**src/rtl/pqr5_core_pkg.sv**
```systemverilog
// Core-wide constants shared by every pqr5 block.
package pqr5_core_pkg;
  localparam int DSIZE = 32;
endpackage

```
**src/rtl/pqr5_subsystem_pkg.sv**
```systemverilog
// Subsystem-level types for the pqr5 host-to-memory loader.
package pqr5_subsystem_pkg;
  typedef enum logic [2:0] {
    ST_IDLE,
    ST_LEN,
    ST_DATA,
    ST_DONE,
    ST_ERR
  } loader_state_e;

  localparam int BYTES_PER_WORD = 4;
endpackage

```
**src/rtl/pqr5_byte_packer.sv**
```systemverilog
// Little-endian byte-to-word packer: lanes 0..2 are held, lane 3 passes
// straight through so the full word is available on the 4th byte's cycle.
module pqr5_byte_packer
  import pqr5_core_pkg::*;
(
  input  logic             clk,
  input  logic             aresetn,
  input  logic             byte_valid_i,
  input  logic [7:0]       byte_i,
  input  logic [1:0]       idx_i,
  output logic [DSIZE-1:0] word_o,
  output logic             word_valid_o
);

  logic [23:0] low_bytes;

  for (genvar gi = 0; gi < 3; gi++) begin : g_lane
    logic [7:0] lane_q;
    always_ff @(posedge clk or negedge aresetn) begin
      if (!aresetn) begin
        lane_q <= '0;
      end else if (byte_valid_i && (idx_i == 2'(gi))) begin
        lane_q <= byte_i;
      end
    end
    assign low_bytes[gi*8 +: 8] = lane_q;
  end

  assign word_o       = DSIZE'({byte_i, low_bytes});
  assign word_valid_o = byte_valid_i && (idx_i == 2'd3);

endmodule

```
**src/rtl/pqr5_mem_loader.sv**
```systemverilog
// Loads a length-prefixed little-endian byte stream into word memory,
// issuing one registered write strobe per assembled word.
module pqr5_mem_loader
  import pqr5_core_pkg::*;
  import pqr5_subsystem_pkg::*;
#(
  parameter int DEPTH = 1024,
  parameter int ASIZE = 32
) (
  input  logic             clk,
  input  logic             aresetn,
  input  logic             start_i,
  input  logic [7:0]       rx_data_i,
  input  logic             rx_valid_i,
  output logic             rx_ready_o,
  output logic             mem_wr_o,
  output logic [ASIZE-1:0] mem_addr_o,
  output logic [DSIZE-1:0] mem_data_o,
  output logic             busy_o,
  output logic             done_o,
  output logic             err_o,
  output logic [31:0]      wcnt_o
);

  loader_state_e    state_q;
  logic             rx_ready_q;
  logic             mem_wr_q;
  logic [ASIZE-1:0] mem_addr_q;
  logic [DSIZE-1:0] mem_data_q;
  logic             busy_q;
  logic             done_q;
  logic             err_q;
  logic [31:0]      wcnt_q;
  logic [31:0]      wcnt_d;
  logic [31:0]      n_q;
  logic [1:0]       bidx_q;

  logic             byte_acc;
  logic [DSIZE-1:0] word;
  logic             word_valid;

  assign byte_acc = rx_valid_i && rx_ready_q;
  assign wcnt_d   = wcnt_q + 32'd1;

  pqr5_byte_packer u_packer (
    .clk          (clk),
    .aresetn      (aresetn),
    .byte_valid_i (byte_acc),
    .byte_i       (rx_data_i),
    .idx_i        (bidx_q),
    .word_o       (word),
    .word_valid_o (word_valid)
  );

  always_ff @(posedge clk or negedge aresetn) begin
    if (!aresetn) begin
      state_q    <= ST_IDLE;
      rx_ready_q <= 1'b0;
      mem_wr_q   <= 1'b0;
      mem_addr_q <= '0;
      mem_data_q <= '0;
      busy_q     <= 1'b0;
      done_q     <= 1'b0;
      err_q      <= 1'b0;
      wcnt_q     <= '0;
      n_q        <= '0;
      bidx_q     <= '0;
    end else begin
      mem_wr_q <= 1'b0;
      if (byte_acc) begin
        bidx_q <= bidx_q + 2'd1;
      end
      case (state_q)
        ST_IDLE, ST_DONE, ST_ERR: begin
          if (start_i) begin
            state_q    <= ST_LEN;
            rx_ready_q <= 1'b1;
            busy_q     <= 1'b1;
            done_q     <= 1'b0;
            err_q      <= 1'b0;
            wcnt_q     <= '0;
            n_q        <= '0;
            bidx_q     <= '0;
          end
        end
        ST_LEN: begin
          if (word_valid) begin
            n_q <= word;
            if (word == '0) begin
              state_q    <= ST_DONE;
              rx_ready_q <= 1'b0;
              busy_q     <= 1'b0;
              done_q     <= 1'b1;
            end else if (word > 32'(DEPTH)) begin
              state_q    <= ST_ERR;
              rx_ready_q <= 1'b0;
              busy_q     <= 1'b0;
              err_q      <= 1'b1;
            end else begin
              state_q <= ST_DATA;
            end
          end
        end
        ST_DATA: begin
          // Counter, strobe and completion all move on the same edge so the
          // write cycle already shows the final count and DONE status.
          if (word_valid) begin
            mem_wr_q   <= 1'b1;
            mem_addr_q <= ASIZE'({wcnt_q[29:0], 2'b00});
            mem_data_q <= word;
            wcnt_q     <= wcnt_d;
            if (wcnt_d == n_q) begin
              state_q    <= ST_DONE;
              rx_ready_q <= 1'b0;
              busy_q     <= 1'b0;
              done_q     <= 1'b1;
            end
          end
        end
        default: begin
          state_q    <= ST_IDLE;
          rx_ready_q <= 1'b0;
          busy_q     <= 1'b0;
        end
      endcase
    end
  end

  assign rx_ready_o = rx_ready_q;
  assign mem_wr_o   = mem_wr_q;
  assign mem_addr_o = mem_addr_q;
  assign mem_data_o = mem_data_q;
  assign busy_o     = busy_q;
  assign done_o     = done_q;
  assign err_o      = err_q;
  assign wcnt_o     = wcnt_q;

endmodule

```
**config.mk**
```make
export PLATFORM = ihp-sg13g2
export DESIGN_NAME = pqr5_mem_loader
export DESIGN_NICKNAME = d
export VERILOG_FILES = /design/src/rtl/pqr5_core_pkg.sv /design/src/rtl/pqr5_subsystem_pkg.sv /design/src/rtl/pqr5_byte_packer.sv /design/src/rtl/pqr5_mem_loader.sv
export SDC_FILE = /design/constraint.sdc
export NUM_CORES = 1
export LEC_CHECK = 0
export BUFFER_PORTS_ARGS = -buffer_cell sg13g2_buf_4
export CAP_MARGIN = 10
export CORE_MARGIN = 25
export CORE_UTILIZATION = 60
export CTS_CLUSTER_SIZE = 4
export DETAILED_ROUTE_END_ITERATION = 7
export GPL_ROUTABILITY_DRIVEN = 0
export PLACE_DENSITY_LB_ADDON = 0.3
export SYNTH_ARGS = -nofsm -noshare
export SYNTH_HDL_FRONTEND = slang
export SYNTH_HIERARCHICAL = 1
export SYNTH_SLANG_ARGS = --single-unit
```
**constraint.sdc**
```tcl
create_clock -name clk -period 3 [get_ports clk]
set_input_delay 0.45 -clock clk [delete_from_list [all_inputs] [get_ports clk]]
set_output_delay 0.45 -clock clk [all_outputs]
set_load 0.05 [all_outputs]
```
==> summary.txt, run 1 <==
Cells and area
  • Share of layout cells above drive strength 1: 17.40%
  • # diodes: 0
  • Most frequent cells in the layout: dfrbpq_1 (159), buf_4 (110), o21ai_1 (96)
  • Synth-to-layout area growth: 21.36%
  • Commonest non-fill, non-tap cell in the layout: dfrbpq_1
  • Multi-input logic area: 5819 sq um
  • Final net count: 984
  • Filler cells: 926
  • Reg area: 7789 sq um

Pwr
  • Worst vdd ir: 0.006688 V
  • Tot Pwr: 6947 uW
  • Pwr/cell area: 393.8 nW/um^2
  • Leak pwr: 0.5124 uW

Placement
  • IO buf count: 110
  • Worst slack, placed: 0.7798 ns
  • DP Wirelength: 23620 microns

Timing
  • Max-fanout violation count: 1
  • Slew HR: 80.21%
  • Post-Route Setup TNS: 0 ns
  • Final WS setup: 0.7707 ns
  • Achievable Freq: 448.6 MHz
  • Crit path time final: 2.229 ns
  • RSZ-0062 raised after global routing: no
  • Period Utilization, post-route: 74.31%
  • Final Hold Vio Count: 0
  • Clock Skew: 0.008496 ns
  • # setup viols final: 0
  • Final Slew Violations: 0
  • Slew @ Worst Pin: 0.4962 ns

Setup path
  • WP buf/inv: 2
  • Setup crit end kind: flip-flop
  • Family with the most delay on the worst path: simple AND/OR/NAND/NOR gates
  • R2r endpoint: busy_o
  • WP data arrival: 2.47 ns
  • Crit path largest cell delay: 0.27 ns
  • Kind of critical path: flip-flop to flip-flop
  • Crit start category: flip-flop
  • CP required: 3.24 ns
  • R2R depth: 10
  • R2R Setup Slk: 0.77 ns
  • Slowest CP cell: and4_1
  • Worst-path fanout max: 8
  • Worst R2R Start: wcnt_o[13]
  • CP cell instances: buf_1, and4_1, and4_1, buf_1, and4_1, xnor2_1, nand4_1, or4_1, nor4_1, nor3_1
  • Crit path top cell by count: and4_1

Routing
  • Metal4 Routed Length: 2126 microns
  • DRC violations left: 0
  • Vias per inst: 6.941
  • Post-route ant nets: 0
  • WL final: 31270 microns
  • Post-DR wirelength/cell: 32.20 microns
  • First drt pass iteration count: 5
  • Initial DRC count: 534
  • Via count: 6740
  • Wl on Metal2: 14930 microns
  • Metal3 WL: 14120 microns

Outcome
  • Failing checks: max-fanout violations
  • Status: complete, but fails checks

Clock tree
  • Setup bufs post-CTS: 0
  • TritonCTS Sinks: 159
  • CTS tree: done
  • Clk buf depth: 3
  • Clk Tree Root Cell: buf_8
  • Cts hold-fix bufs: 0
  • CTS clk-pin slew, worst paths: 0.03 ns
  • H-tree depth: 5
  • CTS Buf Count: 49
  • Skew-Pair Late Insertion Delay: 0.37 ns
  • Count of cells resized by post-cts repair: 0

Worst hold path
  • Worst hold path endpoint: n_q[29]
  • Worst hold path startpoint: rx_data_i[5]
  • WHS Path Cells: 3
  • Hold Crit Class: primary input to flip-flop

Logic synthesis
  • Multiplexer area fraction after synthesis: 10.74%
  • Main combinational cell family by area after synthesis: simple AND/OR/NAND/NOR gates
  • Xor and xnor area share after synthesis: 3.395%
  • Prevailing post-synth register cell: dfrbpq_1
  • Number of synthesized register bits: 159
  • Compound-Gate Fraction of Synth Area: 9.410%
  • Cells after Synth: 800
  • Simple-gate share of the synthesized area: 16.49%
  • Average size of a mapped cell: 18.17 sq um
  • Mapped cell area: 14540 sq um
  • Share of the yosys chip area belonging to registers: 53.59%
  • Yosys warns: 4
  • Post-synth top area cell: dfrbpq_1
  • Top-area cell type share of the netlist area: 53.59%
  • Synth cell types: 34
  • Top cells by area, synth: dfrbpq_1 (54%), mux2_1 (11%), o21ai_1 (6.0%)

Floorplan
  • # rows: 40
  • Die width: 205.6 microns
  • Core area: 23440 sq um
  • Ports: 113
  • Tap cells: 0
  • Die H: 205.6 microns
  • Die area: 42290 sq um
  • Initial Utilization: 62.00%

GRT
  • Largest net degree at the start of global routing: 17
  • Vias in the first global route: 6706
  • Global Route Usage Sum: 9.911%
  • First-pass GRT wire length: 48230 microns
  • Grt ovf: 0
  • Antenna violations before repair: 0

Run
  • Maxcap violations: 0
## flip-flops by register name, summed over array words and instances, names as in the netlist
register / cells
mem_addr_o: 30
err_o: 1
mem_data_o: 32
done_o: 1
state_q: 3
u_packer/g_lane.lane_q: 24
busy_o: 1
wcnt_o: 32
mem_wr_o: 1
bidx_q: 2
n_q: 32
## area by class of cell
class	instances	share of cell area, %
clock buffer	49	8.527
clock inverter	1	0.03086
inverter	51	1.615
multi-input combinational	513	32.99
sequential	159	44.16
tie	2	0.08229
timing repair buffer	196	12.60
## through the flow
stage / hold WS (ns) / instances / instance area, sq um / utilization [%]
2_1_floorplan: 0.2845 / 801 / 14540 / -
3_3_place_gp: 0.2746 / 921 / 16130 / 68.81
3_5_place_dp: 0.2819 / 921 / 16130 / 68.81
4_1_cts: 0.2688 / 971 / 17640 / 75.25
5_1_grt: 0.2739 / 971 / 17640 / 75.25
6_report: 0.2869 / 971 / 17640 / 75.25
## layer usage
metal | global-route usage (%) | part of all wire [%] | up-vias
Metal1 | - | - | 3251
Metal4 | 0.6783 | 6.8 | 12
Metal5 | 0 | 0.29 | -
Metal2 | 23.98 | 48 | 3154
Metal3 | 15.91 | 45 | 323
## Yosys cell counts (16+ instances only)
| master | count |
|---|---|
| dfrbpq_1 | 159 |
| o21ai_1 | 96 |
| mux2_1 | 86 |
| buf_1 | 54 |
| nand3_1 | 50 |
| inv_1 | 49 |
| nor2_1 | 37 |
| nand2_1 | 36 |
| xnor2_1 | 30 |
| nand4_1 | 23 |
| a21oi_1 | 20 |
| buf_2 | 19 |
| nor3_1 | 18 |
| a21o_1 | 16 |
## power by group
| group | internal (uW) | switching (uW) |
|---|---|---|
| combinational | 456 | 583 |
| sequential | 3390 | 241 |
| clock | 1580 | 698 |
## worst max-delay path by stage
stage                     from      end  slack, ns  depth (start not counted)
floorplan            wcnt_o[1]   done_o       1.15                         11
global placement    rx_valid_i  n_q[22]       0.90                         11
detailed placement  rx_valid_i  n_q[25]       0.78                         11
CTS                 wcnt_o[13]   busy_o       0.83                         10
global route        wcnt_o[13]   busy_o       0.66                         10
finish              wcnt_o[13]   busy_o       0.77                         10
## worst register-to-register path, stage by stage (launching register included)
cell and delay, ns:
dfrbpq_1 0.24, buf_1 0.20, and4_1 0.27, and4_1 0.23, buf_1 0.16, and4_1 0.21
xnor2_1 0.11, nand4_1 0.15, or4_1 0.27, nor4_1 0.18, nor3_1 0.08
## cell families after synthesis
kind of cell,after synthesis
buf+inv,127
flops,159
mux,86
simple gates,251
other cells,1
xor+xnor,34
compound gates,142
Note: power is estimated with default switching activity, not from simulation.
==> run 2, diff against run 1 <==
--- a/config.mk
+++ b/config.mk
@@ -5,10 +5,11 @@
 export SDC_FILE = /design/constraint.sdc
 export NUM_CORES = 1
 export LEC_CHECK = 0
+export ABC_AREA = 1
 export BUFFER_PORTS_ARGS = -buffer_cell sg13g2_buf_4
 export CAP_MARGIN = 10
 export CORE_MARGIN = 25
-export CORE_UTILIZATION = 60
+export CORE_UTILIZATION = 52
 export CTS_CLUSTER_SIZE = 4
 export DETAILED_ROUTE_END_ITERATION = 7
 export GPL_ROUTABILITY_DRIVEN = 0
==> constraint.sdc (replaced) <==
create_clock -name clk -period 1.9 [get_ports clk]
set_input_delay 0.285 -clock clk [delete_from_list [all_inputs] [get_ports clk]]
set_output_delay 0.285 -clock clk [all_outputs]
set_load 0.05 [all_outputs]
==> run 2 against run 1 <==
Compared with the run above: the flow finishes with violations (max-fanout violations, negative setup slack); core utilization decreased by 4.6 points; sequential share of layout area decreased by 1.3 points; clock skew decreased by 0.0024 ns; register-to-register slack got worse by 1.5 ns; cell area increased by 3.2%; count of clock-buffer cells in the layout increased by 2; worst hold slack got worse by 0.17 ns; non-clock buffer count increased by 123; area after synthesis decreased by 5.2%; flip-flop and latch count unchanged; critical path depth increased by 12; maximum frequency decreased by 14%; largest cell class unchanged.
==> summary.txt, run 2 <==
Placement
  • Placed Area: 16430 sq um
  • IO buf count: 110
  • Worst slack, placed: -0.6952 ns
  • DP Cell Count: 1099
  • DP Wirelength: 22400 microns

Pwr
  • Worst vdd ir: 0.008907 V
  • Leak pwr: 0.6139 uW
  • Part of the power in registers: 54.5%
  • Tot Pwr: 8121 uW
  • Clock power frac: 44.4%
  • Pwr/cell area: 446.2 nW/um^2
  • Sw power: 1163 uW
  • P_int: 6957 uW
  • Switching Share: 14.32%
  • Gate power share: 1.1%

Clock tree
  • Skew-Pair Late Insertion Delay: 0.37 ns
  • Clk buf depth: 3
  • H-tree depth: 5
  • CTS clk-pin slew, worst paths: 0.03 ns
  • TritonCTS Sinks: 159
  • CTS Buf Count: 49
  • Cts hold-fix bufs: 0
  • CTS tree: done
  • Clk Tree Root Cell: buf_8

Logic synthesis
  • Mapped cell area: 13780 sq um
  • Cells after Synth: 845
  • Yosys warns: 4
  • Top-area cell type share of the netlist area: 56.52%
  • Number of synthesized register bits: 159
  • Simple-gate share of the synthesized area: 21.38%
  • Cell with the most instances after synthesis: nand2_1
  • Synth top cells by count: nand2_1 (193), dfrbpq_1 (159), a21oi_1 (101)
  • Compound-Gate Fraction of Synth Area: 9.151%
  • Main combinational cell family by area after synthesis: simple AND/OR/NAND/NOR gates
  • Top cells by area, synth: dfrbpq_1 (57%), nand2_1 (10%), a21oi_1 (6.6%)
  • Share of the yosys chip area belonging to registers: 56.52%
  • Prevailing post-synth register cell: dfrbpq_1
  • Synth cell types: 30
  • Post-synth top area cell: dfrbpq_1
  • Average size of a mapped cell: 16.31 sq um
  • Multiplexer area fraction after synthesis: 3.950%
  • Xor and xnor area share after synthesis: 2.212%

Setup path
  • R2R depth: 22
  • Worst-path fanout max: 4
  • Setup crit end kind: flip-flop
  • Crit path largest cell delay: 0.19 ns
  • CP cell instances: nand3_1, nor3_2, nand4_1, buf_2, nor3_2, nand4_1, nor3_2, nand4_1, nor3_2, buf_1, nand4_1, nand2_1, nand2_2, xnor2_1, nor3_1, nand3_1, nor2_2, nand2_2, nand2_2, nand3_1, buf_1, nand2_1
  • Slowest CP cell: dfrbpq_2
  • Crit start category: flip-flop
  • CP required: 2.15 ns
  • WP data arrival: 2.85 ns
  • Kind of critical path: flip-flop to flip-flop

Worst hold path
  • WHS Path Cells: 3
  • Hold Crit Class: primary input to flip-flop

Routing
  • Vias per inst: 5.728
  • Post-route ant nets: 0
  • Post-DR wirelength/cell: 25.20 microns
  • Via count: 6690
  • Initial DRC count: 286
  • DRC violations left: 0
  • First drt pass iteration count: 5
  • WL final: 29430 microns

GRT
  • Largest net degree at the start of global routing: 17
  • Global Route Usage Sum: 8.776%
  • Grt ovf: 0
  • GR peak layer: Metal2
  • Metal4 Usage GRT: 0.009694%
  • Antenna violations before repair: 0
  • Vias in the first global route: 6879
  • Metal2 Use GR: 21.09%
  • First-pass GRT wire length: 45880 microns
  • Metal3 Use GR: 14.65%

Timing
  • Final WS setup: -0.6935 ns
  • Clock Skew: 0.006109 ns
  • Worst Hold Slack: 0.1184 ns
  • Slew @ Worst Pin: 0.3318 ns
  • Final Slew Violations: 0
  • # setup viols final: 13
  • Achievable Freq: 385.6 MHz
  • Max-fanout violation count: 1
  • RSZ-0062 raised after global routing: yes
  • Final Hold Vio Count: 0
  • Crit path time final: 2.594 ns
  • Slew HR: 86.77%
  • Period Utilization, post-route: 136.5%

Cells and area
  • Commonest non-fill, non-tap cell in the layout: buf_1
  • Fin cells: 1168
  • Filler cells: 1174
  • Final Instance Area: 18200 sq um
  • # diodes: 0
  • Synth-to-layout area growth: 32.06%
  • Share of layout cells above drive strength 1: 20.80%
  • Final net count: 1179
  • Most frequent cells in the layout: buf_1 (189), nand2_1 (174), dfrbpq_1 (154)

Floorplan
  • Ports: 113
  • Initial Utilization: 53.50%
  • Die H: 212.8 microns
  • Die area: 45280 sq um
  • Die width: 212.8 microns
  • Tap cells: 0
  • Core area: 25760 sq um
  • # rows: 42

Outcome
  • Status: complete, but fails checks
  • Failing checks: max-fanout violations, negative setup slack

Run
  • Maxcap violations: 0
## run 2: cell count changes in the layout (fill, tap and decap cells not counted), moves of 34 or more
cell	change
nand2_1	+138
buf_1	+104
a21oi_1	+81
o21ai_1	-62
mux2_1	-56
inv_1	+34
## run 2: cell type report
cell class                 instances  area (sq um)  area share, %
multi-input combinational        548          5169          28.40
sequential                       159          7798          42.85
clock inverter                     1         5.443        0.02991
timing repair buffer             319          3193          17.55
clock buffer                      51          1519          8.345
tie                                2         14.52        0.07976
inverter                          88         499.0          2.742
## run 2: repair_timing
item | in CTS | in global routing
gates resized for setup | 11 | 23
pin swaps | 3 | 8
setup buffers | 13 | 10
setup endpoints to repair | 14 | 17
## run 2: metal layers
metal	share of wire, %	wire [microns]
Metal2	51	14990
Metal3	46	13680
Metal4	2.5	723
Metal5	0.12	36
## run 2: critical path, delay by kind of cell (launching register included)
| family | cells | cell delay (ns) |
|---|---|---|
| simple gates | 18 | 1.89 |
| buf+inv | 3 | 0.31 |
| flops | 1 | 0.19 |
| xor+xnor | 1 | 0.10 |
## run 2: path summary, 6_finish.rpt
kind,start,end,slack [ns]
setup / recovery,wcnt_o[0],state_q[0],-0.69
hold / removal,rx_data_i[1],u_packer/g_lane[2].lane_q[1],0.12
setup reg to reg,wcnt_o[0],state_q[0],-0.69
hold reg to reg,u_packer/g_lane[1].lane_q[7],u_packer/g_lane[1].lane_q[7],0.29
max in group asynchronous,aresetn,wcnt_o[3],1.12
min in group asynchronous,aresetn,n_q[21],0.23
## run 2: power groups by stage
stage / clock network (uW) / registers [uW] / logic, uW
2_1_floorplan: 0 / 4470 / 11.1
3_3_place_gp: 0 / 4460 / 86.1
3_5_place_dp: 0 / 4460 / 86.8
4_1_cts: 3640 / 4430 / 87.4
5_1_grt: 3800 / 4420 / 94.5
6_report: 3610 / 4430 / 87.0
## run 2: cells by family (layout without fill, tap and decap cells)
kind of cell / count (synthesis) / in the layout
simple gates: 359 / 359
flops: 159 / 159
other cells: 1 / 2
mux: 30 / 30
buf+inv: 137 / 459
xor+xnor: 21 / 21
compound gates: 138 / 138
## run 2: stage by stage
| stage | setup TNS [ns] | utilization [%] |
|---|---|---|
| finish | -4.463 | 70.65 |
| global route | -7.541 | 70.65 |
| CTS | -3.731 | 70.19 |
| detailed placement | -4.259 | 63.79 |
| global placement | -3.676 | 63.79 |
| floorplan | -5.317 | - |
==> run 3, diff against run 2 <==
--- a/config.mk
+++ b/config.mk
@@ -13,6 +13,7 @@
 export CTS_CLUSTER_SIZE = 4
 export DETAILED_ROUTE_END_ITERATION = 7
 export GPL_ROUTABILITY_DRIVEN = 0
+export GPL_TIMING_DRIVEN = 0
 export PLACE_DENSITY_LB_ADDON = 0.3
 export SYNTH_ARGS = -nofsm -noshare
 export SYNTH_HDL_FRONTEND = slang
==> run 3 against run 2 <==
Compared with the run above: the flow still finishes with violations (max-fanout violations, negative setup slack); first-iteration DRC count up 39%; total power rose by 0.32%; cell area down 1.6%; cell count fell by 4.1%; sequential share of layout area grew 0.68 points; global-route usage up 0.56 points; highest routed layer unchanged.
==> summary.txt, run 3 (synthesized netlist as in run 2, its figures left out) <==
Setup path
  • End of the critical path: state_q[0]
  • Crit start category: flip-flop
  • Setup crit end kind: flip-flop
  • Worst-path fanout max: 4
  • CP required: 2.16 ns
  • WP data arrival: 3.15 ns
  • Worst R2R Start: wcnt_o[2]
  • Crit path largest cell delay: 0.20 ns
  • R2R Setup Slk: -0.99 ns
  • WP buf/inv: 7
  • Kind of critical path: flip-flop to flip-flop
  • Crit. Startpoint: wcnt_o[2]
  • Family with the most delay on the worst path: simple AND/OR/NAND/NOR gates
  • R2r endpoint: state_q[0]
  • Worst path depth: 26
  • R2R depth: 26
  • Slowest CP cell: dfrbpq_2

Clock tree
  • CTS Buf Count: 49
  • Skew-Pair Late Insertion Delay: 0.37 ns
  • TritonCTS Sinks: 159
  • Clk buf depth: 3
  • Cts hold-fix bufs: 0
  • H-tree depth: 5
  • Clk Tree Root Cell: buf_8
  • CTS clk-pin slew, worst paths: 0.03 ns
  • CTS tree: done

Timing
  • Final Slew Violations: 0
  • Max-fanout violation count: 1
  • Crit path time final: 2.892 ns
  • Final WS setup: -0.9920 ns
  • Achievable Freq: 345.8 MHz
  • RSZ-0062 raised after global routing: yes
  • # setup viols final: 18
  • Slew HR: 88.54%
  • Post-Route Setup TNS: -7.520 ns
  • Slew @ Worst Pin: 0.2873 ns
  • Period Utilization, post-route: 152.2%
  • Final Hold Vio Count: 0
  • Clock Skew: 0.007443 ns

Routing
  • Post-route ant nets: 0
  • Initial DRC count: 398
  • WL final: 32030 microns
  • DRC violations left: 0
  • Vias per inst: 6.068
  • Via count: 6796
  • First drt pass iteration count: 4
  • Post-DR wirelength/cell: 28.59 microns

Floorplan
  • Tap cells: 0
  • Ports: 113
  • Die area: 45280 sq um
  • # rows: 42
  • Die width: 212.8 microns
  • Core area: 25760 sq um
  • Initial Utilization: 53.50%
  • Die H: 212.8 microns

Placement
  • DP Wirelength: 23850 microns
  • Placed Area: 15820 sq um
  • IO buf count: 110

GRT
  • Global Route Usage Sum: 9.338%
  • Grt ovf: 0
  • Largest net degree at the start of global routing: 17
  • First-pass GRT wire length: 48140 microns
  • Antenna violations before repair: 0
  • Vias in the first global route: 6881

Cells and area
  • Commonest non-fill, non-tap cell in the layout: nand2_1
  • Share of layout cells above drive strength 1: 22.59%
  • Final net count: 1131
  • # diodes: 0
  • Final Instance Area: 17910 sq um
  • Synth-to-layout area growth: 29.98%
  • Most frequent cells in the layout: nand2_1 (170), dfrbpq_1 (155), buf_1 (133)

Outcome
  • Failing checks: max-fanout violations, negative setup slack
  • Status: complete, but fails checks

Worst hold path
  • Hold Crit Class: primary input to flip-flop

Pwr
  • Leak pwr: 0.6366 uW
  • Pwr/cell area: 454.8 nW/um^2
  • Worst vdd ir: 0.01743 V

Run
  • Maxcap violations: 0
==> run 3: per-stage QoR <==
step | utilization (%) | worst slack [ns] | hold WS [ns] | total power (uW) | instances
after floorplan | - | -0.7574 | 0.2714 | 4477 | 846
after global placement | 59.80 | -1.162 | 0.2834 | 4544 | 956
after detailed placement | 61.43 | -1.235 | 0.2867 | 4554 | 1014
after CTS | 68.52 | -0.9021 | 0.06570 | 8157 | 1101
after global routing | 69.54 | -1.204 | 0.05922 | 8316 | 1120
final | 69.54 | -0.9920 | 0.08478 | 8147 | 1120
==> run 3: cell type report <==
| cell class | instances | area (sq um) |
|---|---|---|
| clock buffers | 51 | 1519 |
| clock inverters | 1 | 5.443 |
| plain buffers | 48 | 410.1 |
| tie cells | 2 | 14.52 |
| repair buffers | 223 | 2489 |
| multi-input cells | 548 | 5166 |
| inverters | 88 | 511.7 |
| fillers | 1174 | 7845 |
| flip-flops and latches | 159 | 7796 |
==> run 3: worst min path at each step <==
stage / endpoint / from / slack, ns / cells past startpoint
floorplan: u_packer/g_lane[1].lane_q[7] / u_packer/g_lane[1].lane_q[7] / 0.27 / 2
global placement: u_packer/g_lane[1].lane_q[7] / u_packer/g_lane[1].lane_q[7] / 0.28 / 2
detailed placement: u_packer/g_lane[1].lane_q[7] / u_packer/g_lane[1].lane_q[7] / 0.29 / 2
CTS: u_packer/g_lane[2].lane_q[0] / rx_data_i[0] / 0.07 / 3
global route: u_packer/g_lane[2].lane_q[0] / rx_data_i[0] / 0.06 / 3
finish: u_packer/g_lane[2].lane_q[0] / rx_data_i[0] / 0.08 / 3
==> run 3: repair_timing <==
item	in CTS	in global routing
setup buffers	39	24
endpoints found under the hold margin	0	0
endpoints found under the setup margin	41	80
pin swaps	9	19
resized for setup	12	43
==> run 3: layer usage <==
metal | GRT usage (%) | wire [microns] | vias up
Metal5 | 0 | 47 | -
Metal4 | 0.3296 | 1324 | 5
Metal3 | 15.22 | 14940 | 202
Metal2 | 22.60 | 15710 | 3151
Metal1 | - | - | 3438
==> run 3: worst reg2reg max path, stage by stage (launching register included) <==
cell	delay (ns)
dfrbpq_2	0.20
inv_2	0.05
nor3_2	0.13
nand4_1	0.13
buf_4	0.11
nor3_2	0.09
nand4_1	0.11
buf_2	0.11
nor3_2	0.11
buf_2	0.11
nand4_1	0.16
buf_2	0.14
buf_2	0.08
nand2_2	0.03
nand2_2	0.06
xnor2_1	0.10
nand3_1	0.15
nor3_2	0.12
nand3_1	0.14
nor3_2	0.11
nand3_1	0.11
nor2_2	0.07
nand2_2	0.06
nand2_2	0.05
nand3_1	0.10
buf_1	0.10
nand2_2	0.03
==> run 3: power by group <==
group	total [uW]	internal [uW]	switching [uW]
clock	3630	2510	1120
sequential	4430	4430	0
combinational	92.5	23.3	69.0
total	8150	6960	1190
